### src/rtl/fp4_pkg.sv
// FP4 (E2M1) shared definitions.
// Field widths, special codes, rounding thresholds and packer states.
package fp4_pkg;

  localparam int FP4_W   = 4;
  localparam int FP4_E_W = 2;
  localparam int FP4_M_W = 1;

  localparam logic [FP4_W-1:0] FP4_ZERO    = 4'b0000;
  localparam logic [2:0]       FP4_MAX_MAG = 3'b111;

  // Grid midpoints and max, in units of 0.25
  localparam int Q_T0  = 1;   // 0.25
  localparam int Q_T1  = 3;   // 0.75
  localparam int Q_T2  = 5;   // 1.25
  localparam int Q_T3  = 7;   // 1.75
  localparam int Q_T4  = 10;  // 2.5
  localparam int Q_T5  = 14;  // 3.5
  localparam int Q_T6  = 20;  // 5.0
  localparam int Q_MAX = 24;  // 6.0

  typedef enum logic {
    PK_EMPTY,
    PK_HALF
  } pk_state_t;

  // Quarter-unit constant scaled to a 4x magnitude with frac bits
  function automatic int fp4_thr(int q, int frac);
    return q << frac;
  endfunction

endpackage

### src/rtl/fp4_encode.sv
// Fixed-point to E2M1 encoder.
// Round to nearest, ties to even mantissa, saturating at 6.0.
module fp4_encode
  import fp4_pkg::*;
#(
  parameter int IN_W = 16,
  parameter int FRAC = 8
) (
  input  logic [IN_W-1:0]  din,
  output logic [FP4_W-1:0] code,
  output logic             sat
);

  localparam int MW = IN_W + 3;

  localparam logic [MW-1:0] T0 = MW'(fp4_thr(Q_T0, FRAC));
  localparam logic [MW-1:0] T1 = MW'(fp4_thr(Q_T1, FRAC));
  localparam logic [MW-1:0] T2 = MW'(fp4_thr(Q_T2, FRAC));
  localparam logic [MW-1:0] T3 = MW'(fp4_thr(Q_T3, FRAC));
  localparam logic [MW-1:0] T4 = MW'(fp4_thr(Q_T4, FRAC));
  localparam logic [MW-1:0] T5 = MW'(fp4_thr(Q_T5, FRAC));
  localparam logic [MW-1:0] T6 = MW'(fp4_thr(Q_T6, FRAC));
  localparam logic [MW-1:0] TM = MW'(fp4_thr(Q_MAX, FRAC));

  logic            neg;
  logic [IN_W:0]   xe;
  logic [IN_W:0]   mag;
  logic [MW-1:0]   mag4;
  logic [2:0]      mc;

  // Magnitude in 4x units so all midpoints are integers; <= ties
  // round down to even m, < ties round up to even m.
  always_comb begin
    neg  = din[IN_W-1];
    xe   = {din[IN_W-1], din};
    mag  = neg ? (~xe + 1'b1) : xe;
    mag4 = {mag, 2'b00};
    sat  = mag4 > TM;
    if (mag4 <= T0)      mc = 3'b000;
    else if (mag4 < T1)  mc = 3'b001;
    else if (mag4 <= T2) mc = 3'b010;
    else if (mag4 < T3)  mc = 3'b011;
    else if (mag4 <= T4) mc = 3'b100;
    else if (mag4 < T5)  mc = 3'b101;
    else if (mag4 <= T6) mc = 3'b110;
    else                 mc = FP4_MAX_MAG;
    code = (mc == 3'b000) ? FP4_ZERO : {neg, mc};
  end

endmodule

### src/rtl/fp4_quant_packer.sv
// Streaming fixed-point to FP4 quantizer.
// Packs two codes per byte, counts saturated samples.
module fp4_quant_packer
  import fp4_pkg::*;
#(
  parameter int IN_W  = 16,
  parameter int FRAC  = 8,
  parameter int CNT_W = 16
) (
  input  logic             clk,
  input  logic             rst_n,
  input  logic [IN_W-1:0]  s_data,
  input  logic             s_valid,
  output logic             s_ready,
  input  logic             s_last,
  output logic [7:0]       m_data,
  output logic             m_valid,
  input  logic             m_ready,
  output logic             m_last,
  output logic [CNT_W-1:0] sat_count,
  input  logic             cnt_clr
);

  localparam logic [CNT_W-1:0] CNT_MAX = '1;

  pk_state_t        state;
  pk_state_t        state_nxt;
  logic [FP4_W-1:0] code;
  logic             sat;
  logic [FP4_W-1:0] held;
  logic             acc;
  logic             load;
  logic             hold;
  logic [7:0]       byte_nxt;

  assign s_ready = !m_valid || m_ready;
  assign acc     = s_valid && s_ready;

  fp4_encode #(
    .IN_W(IN_W),
    .FRAC(FRAC)
  ) u_enc (
    .din (s_data),
    .code(code),
    .sat (sat)
  );

  // Packer state register
  always_ff @(posedge clk or negedge rst_n) begin
    if (!rst_n) state <= PK_EMPTY;
    else        state <= state_nxt;
  end

  // Packer next state
  always_comb begin
    state_nxt = state;
    unique case (state)
      PK_EMPTY: if (acc && !s_last) state_nxt = PK_HALF;
      PK_HALF:  if (acc)            state_nxt = PK_EMPTY;
      default:                      state_nxt = PK_EMPTY;
    endcase
  end

  // Packer actions: hold low nibble or emit a byte
  always_comb begin
    load     = 1'b0;
    hold     = 1'b0;
    byte_nxt = {FP4_ZERO, code};
    unique case (state)
      PK_EMPTY: begin
        load = acc && s_last;
        hold = acc && !s_last;
      end
      PK_HALF: begin
        load     = acc;
        byte_nxt = {code, held};
      end
      default: ;
    endcase
  end

  // Held low nibble
  always_ff @(posedge clk or negedge rst_n) begin
    if (!rst_n)    held <= FP4_ZERO;
    else if (hold) held <= code;
  end

  // Output register; holds while stalled
  always_ff @(posedge clk or negedge rst_n) begin
    if (!rst_n) begin
      m_data  <= 8'h00;
      m_last  <= 1'b0;
      m_valid <= 1'b0;
    end else if (load) begin
      m_data  <= byte_nxt;
      m_last  <= s_last;
      m_valid <= 1'b1;
    end else if (m_ready) begin
      m_valid <= 1'b0;
    end
  end

  // Saturation event counter; clear beats increment
  always_ff @(posedge clk or negedge rst_n) begin
    if (!rst_n)
      sat_count <= '0;
    else if (cnt_clr)
      sat_count <= '0;
    else if (acc && sat && sat_count != CNT_MAX)
      sat_count <= sat_count + 1'b1;
  end

endmodule

### config.mk
export PLATFORM = asap7
export DESIGN_NAME = fp4_quant_packer
export DESIGN_NICKNAME = d
export VERILOG_FILES = /design/src/rtl/fp4_pkg.sv /design/src/rtl/fp4_encode.sv /design/src/rtl/fp4_quant_packer.sv
export SDC_FILE = /design/constraint.sdc
export NUM_CORES = 1
export LEC_CHECK = 0
export ABC_AREA = 0
export BUFFER_PORTS_ARGS = -buffer_cell BUFx2_ASAP7_75t_R
export CAP_MARGIN = 40
export CORE_MARGIN = 2
export CORE_UTILIZATION = 61
export CORNER = BC
export CTS_BUF_LIST = BUFx8_ASAP7_75t_R BUFx16f_ASAP7_75t_R
export CTS_CLUSTER_DIAMETER = 15
export DETAILED_ROUTE_END_ITERATION = 12
export PLACE_DENSITY = 0.87
export SYNTH_ARGS = -nofsm -noshare
export SYNTH_HDL_FRONTEND = slang
export SYNTH_HIERARCHICAL = 1
export SYNTH_MINIMUM_KEEP_SIZE = 0
export SYNTH_SLANG_ARGS = --single-unit
### constraint.sdc
# times in ps, capacitances in fF
create_clock -name clk -period 530 [get_ports clk]
set_input_delay 106 -clock clk [delete_from_list [all_inputs] [get_ports clk]]
set_output_delay 106 -clock clk [all_outputs]
set_load 0.5 [all_outputs]
==> flow_summary.toml <==
[floorplanning]
fp.dieH_um = 11.6
core_area_um2 = 54.7
initial_core_util_pct = 64.1
fp.dieW_um = 11.6
pin_count = 49
rows = 27
dieArea_um2 = 134

[timing]
min_period_ps = 364
final.setup.tns_ps = 0
max_clock_freq_ghz = 2.75
setup-violations-final = 0
rsz0062_at_grt = "no"
timing.final.crit_share_pct = 68.6
slew_headroom_pct = 68.8
finalWorstSetupSlack_ps = 166
skew_ps = 1.84
finalHoldViolations = 0
tightest_slew_ps = 99.9
slew_violations = 0

[synthesis]
yosysWarningCount = 33
synth_top_area_cell = "DFFASRHQNx1"
synth_cell_types = 41
syn_inst = 269
ys_top_cells_by_area = "DFFASRHQNx1 33%, OA211x2 5.7%, INVx1 5.0%"
synthDominantCellAreaShare_pct = 33.5
yosysSeqAreaShare_pct = 33.5
async_flop_share_pct = 100
yosys_register_bits = 31
synth_area_um2 = 35.1
synth_top_flop_cell = "DFFASRHQNx1"
syn_area_per_cell_um2 = 0.130

[clock_tree]
clock_latency_ps = 36
clk_pin_slew_ps = 10
cts_setup_buffers = 0
cts_tree = "done"
numCtsBuffers = 5
cts_hold_buf = 0
cts_root_buf = "BUFx8"
clock-sinks = 31
clockBufferDepth = 2
htreeDepth = 2
cts_resized = 0

[cells_and_area]
nNetsFinal = 362
seqCellArea_um2 = 11.8
area_growth_pct = 18.0
multi_input_area_um2 = 20.3
final_core_util_pct = 75.6
nFillCells = 316
diodes = 0
drive_gt1_share_pct = 39.0
final_cell_area_um2 = 41.4

[routing]
drc = 0
drt_iter0_markers = 103
first_pass_iters = 4
totalWireLength_um = 702
avgRoutedWirePerCell_um = 1.78
ant_nets = 0
viasPerCell = 6.77
dr_total_vias = 2675

[place]
place_hpwl_um = 557
dpl_cell_area_um2 = 40.2
dp_slack_ps = 133
gp_congestion = 0.569
numPortBuffers = 48

[worst_setup_path]
arrival_ps = 386
critPathLaunchType = "primary input"
crit_path_max_fanout = 13
critPathKind = "in2reg"
end_kind = "flop"
worstPathRequired_ps = 552

[global_route]
grt_start_max_net_pins = 32
overflow = 0
track_usage_pct = 6.28
grt_pass1_wl_um = 1140
grt_pass1_vias = 2442

[hold_path]
hold_path_class = "reg2reg"

[pwr]
max-vdd-ir-drop_v = 0.00175
leakagePower_nw = 21.8
power.density_mw_per_mm2 = 6130

[status]
outcome = "completed"

[flow_run]
cap_violations = 0
## cell usage after synthesis, types with 3 or more instances
| cell type | instances |
|---|---|
| AND2x2 | 11 |
| AO21x1 | 15 |
| OR4x1 | 14 |
| OR2x2 | 11 |
| OAI21x1 | 8 |
| XNOR2x2 | 6 |
| AND4x1 | 3 |
| BUFx2 | 9 |
| NOR3x1 | 6 |
| OR4x2 | 4 |
| DFFASRHQNx1 | 31 |
| NOR2x1 | 15 |
| AOI21x1 | 8 |
| OR3x1 | 7 |
| OA211x2 | 17 |
| OA21x2 | 13 |
| INVx1 | 40 |
| OA31x2 | 3 |
| AO32x1 | 4 |
| NAND2x1 | 14 |
| AND3x1 | 4 |
## cell usage in the layout, fill, tap and decap left out, types with 13 or more instances in the layout
cell,n
DFFASRHQNx1,31
INVx1,40
NAND2x1,14
NOR2x1,15
OA21x2,13
TIEHIx1,31
AO21x1,15
OA211x2,17
BUFx2,48
OR4x1,14
## layout make-up
class	count	area share, %
tie	31	3.28
sequential	31	28.4
clock buffer	6	2.54
tap	54	3.81
clock inverter	2	0.317
inverter	40	4.23
timing repair buffer	48	8.46
multi-input combinational	183	49.0
## per-stage QoR
step / hold WS, ps / power (mW) / std cells
3_3_place_gp: 39.2 / 0.168 / 387
5_1_grt: 40.7 / 0.262 / 395
3_5_place_dp: 39.5 / 0.170 / 387
2_1_floorplan: 38.0 / 0.150 / 299
6_report: 39.7 / 0.254 / 395
4_1_cts: 39.7 / 0.255 / 395
## sequential cells by signal (all words and copies together) (netlist names)
signal     count
state          1
sat_count     16
held           4
m_last         1
m_data         8
m_valid        1
## kinds of logic after synthesis
family | count (synthesis) | synth area share (%)
other | 1 | 0.125
adders and majority gates | 1 | 0.374
DFF | 31 | 33.5
xor gates and xnor gates | 9 | 4.20
AOI/OAI and AO/OA | 74 | 24.8
buffers and inverters | 54 | 8.60
and+or+nand+nor | 99 | 28.4
## power by group
group | leakage [nW] | internal (mW) | total [mW] | switching (mW)
Sequential | 3.38 | 0.0822 | 0.0920 | 0.00978
Clock | 0.995 | 0.0525 | 0.0855 | 0.0330
Combinational | 17.4 | 0.0377 | 0.0762 | 0.0385
## metal layers
layer / up-vias / wire (um) / track usage (%)
M6: 0 / 0 / 0
M3: 185 / 354 / 13.4
M5: 0 / 23 / 1.85
M1: 1045 / - / -
M7: - / 0 / 0
M2: 1419 / 259 / 13.4
M4: 26 / 64 / 1.71
## critical path: stages
cell     delay [ps]
BUFx2            13
OR4x1            53
OA211x2          32
AO21x1           19
OR3x2            30
OR2x2            20
AO21x1           20
NAND2x1          23
NOR3x1           26
XNOR2x2          26
AND2x2           14
## final timing paths
| path | slack (ps) | depth (start not counted) | from | end |
|---|---|---|---|---|
| setup / recovery | 166 | 11 | s_data[5] | sat_count[14] |
| hold / removal | 40 | 1 | m_data[0] | m_data[0] |
| setup reg to reg | 279 | 5 | sat_count[1] | sat_count[10] |
| hold reg to reg | 40 | 1 | m_data[0] | m_data[0] |
| max in group asynchronous | 424 | 1 | rst_n | sat_count[10] |
| min in group asynchronous | 84 | 1 | rst_n | sat_count[13] |
Note: power is estimated with default switching activity, not from simulation.
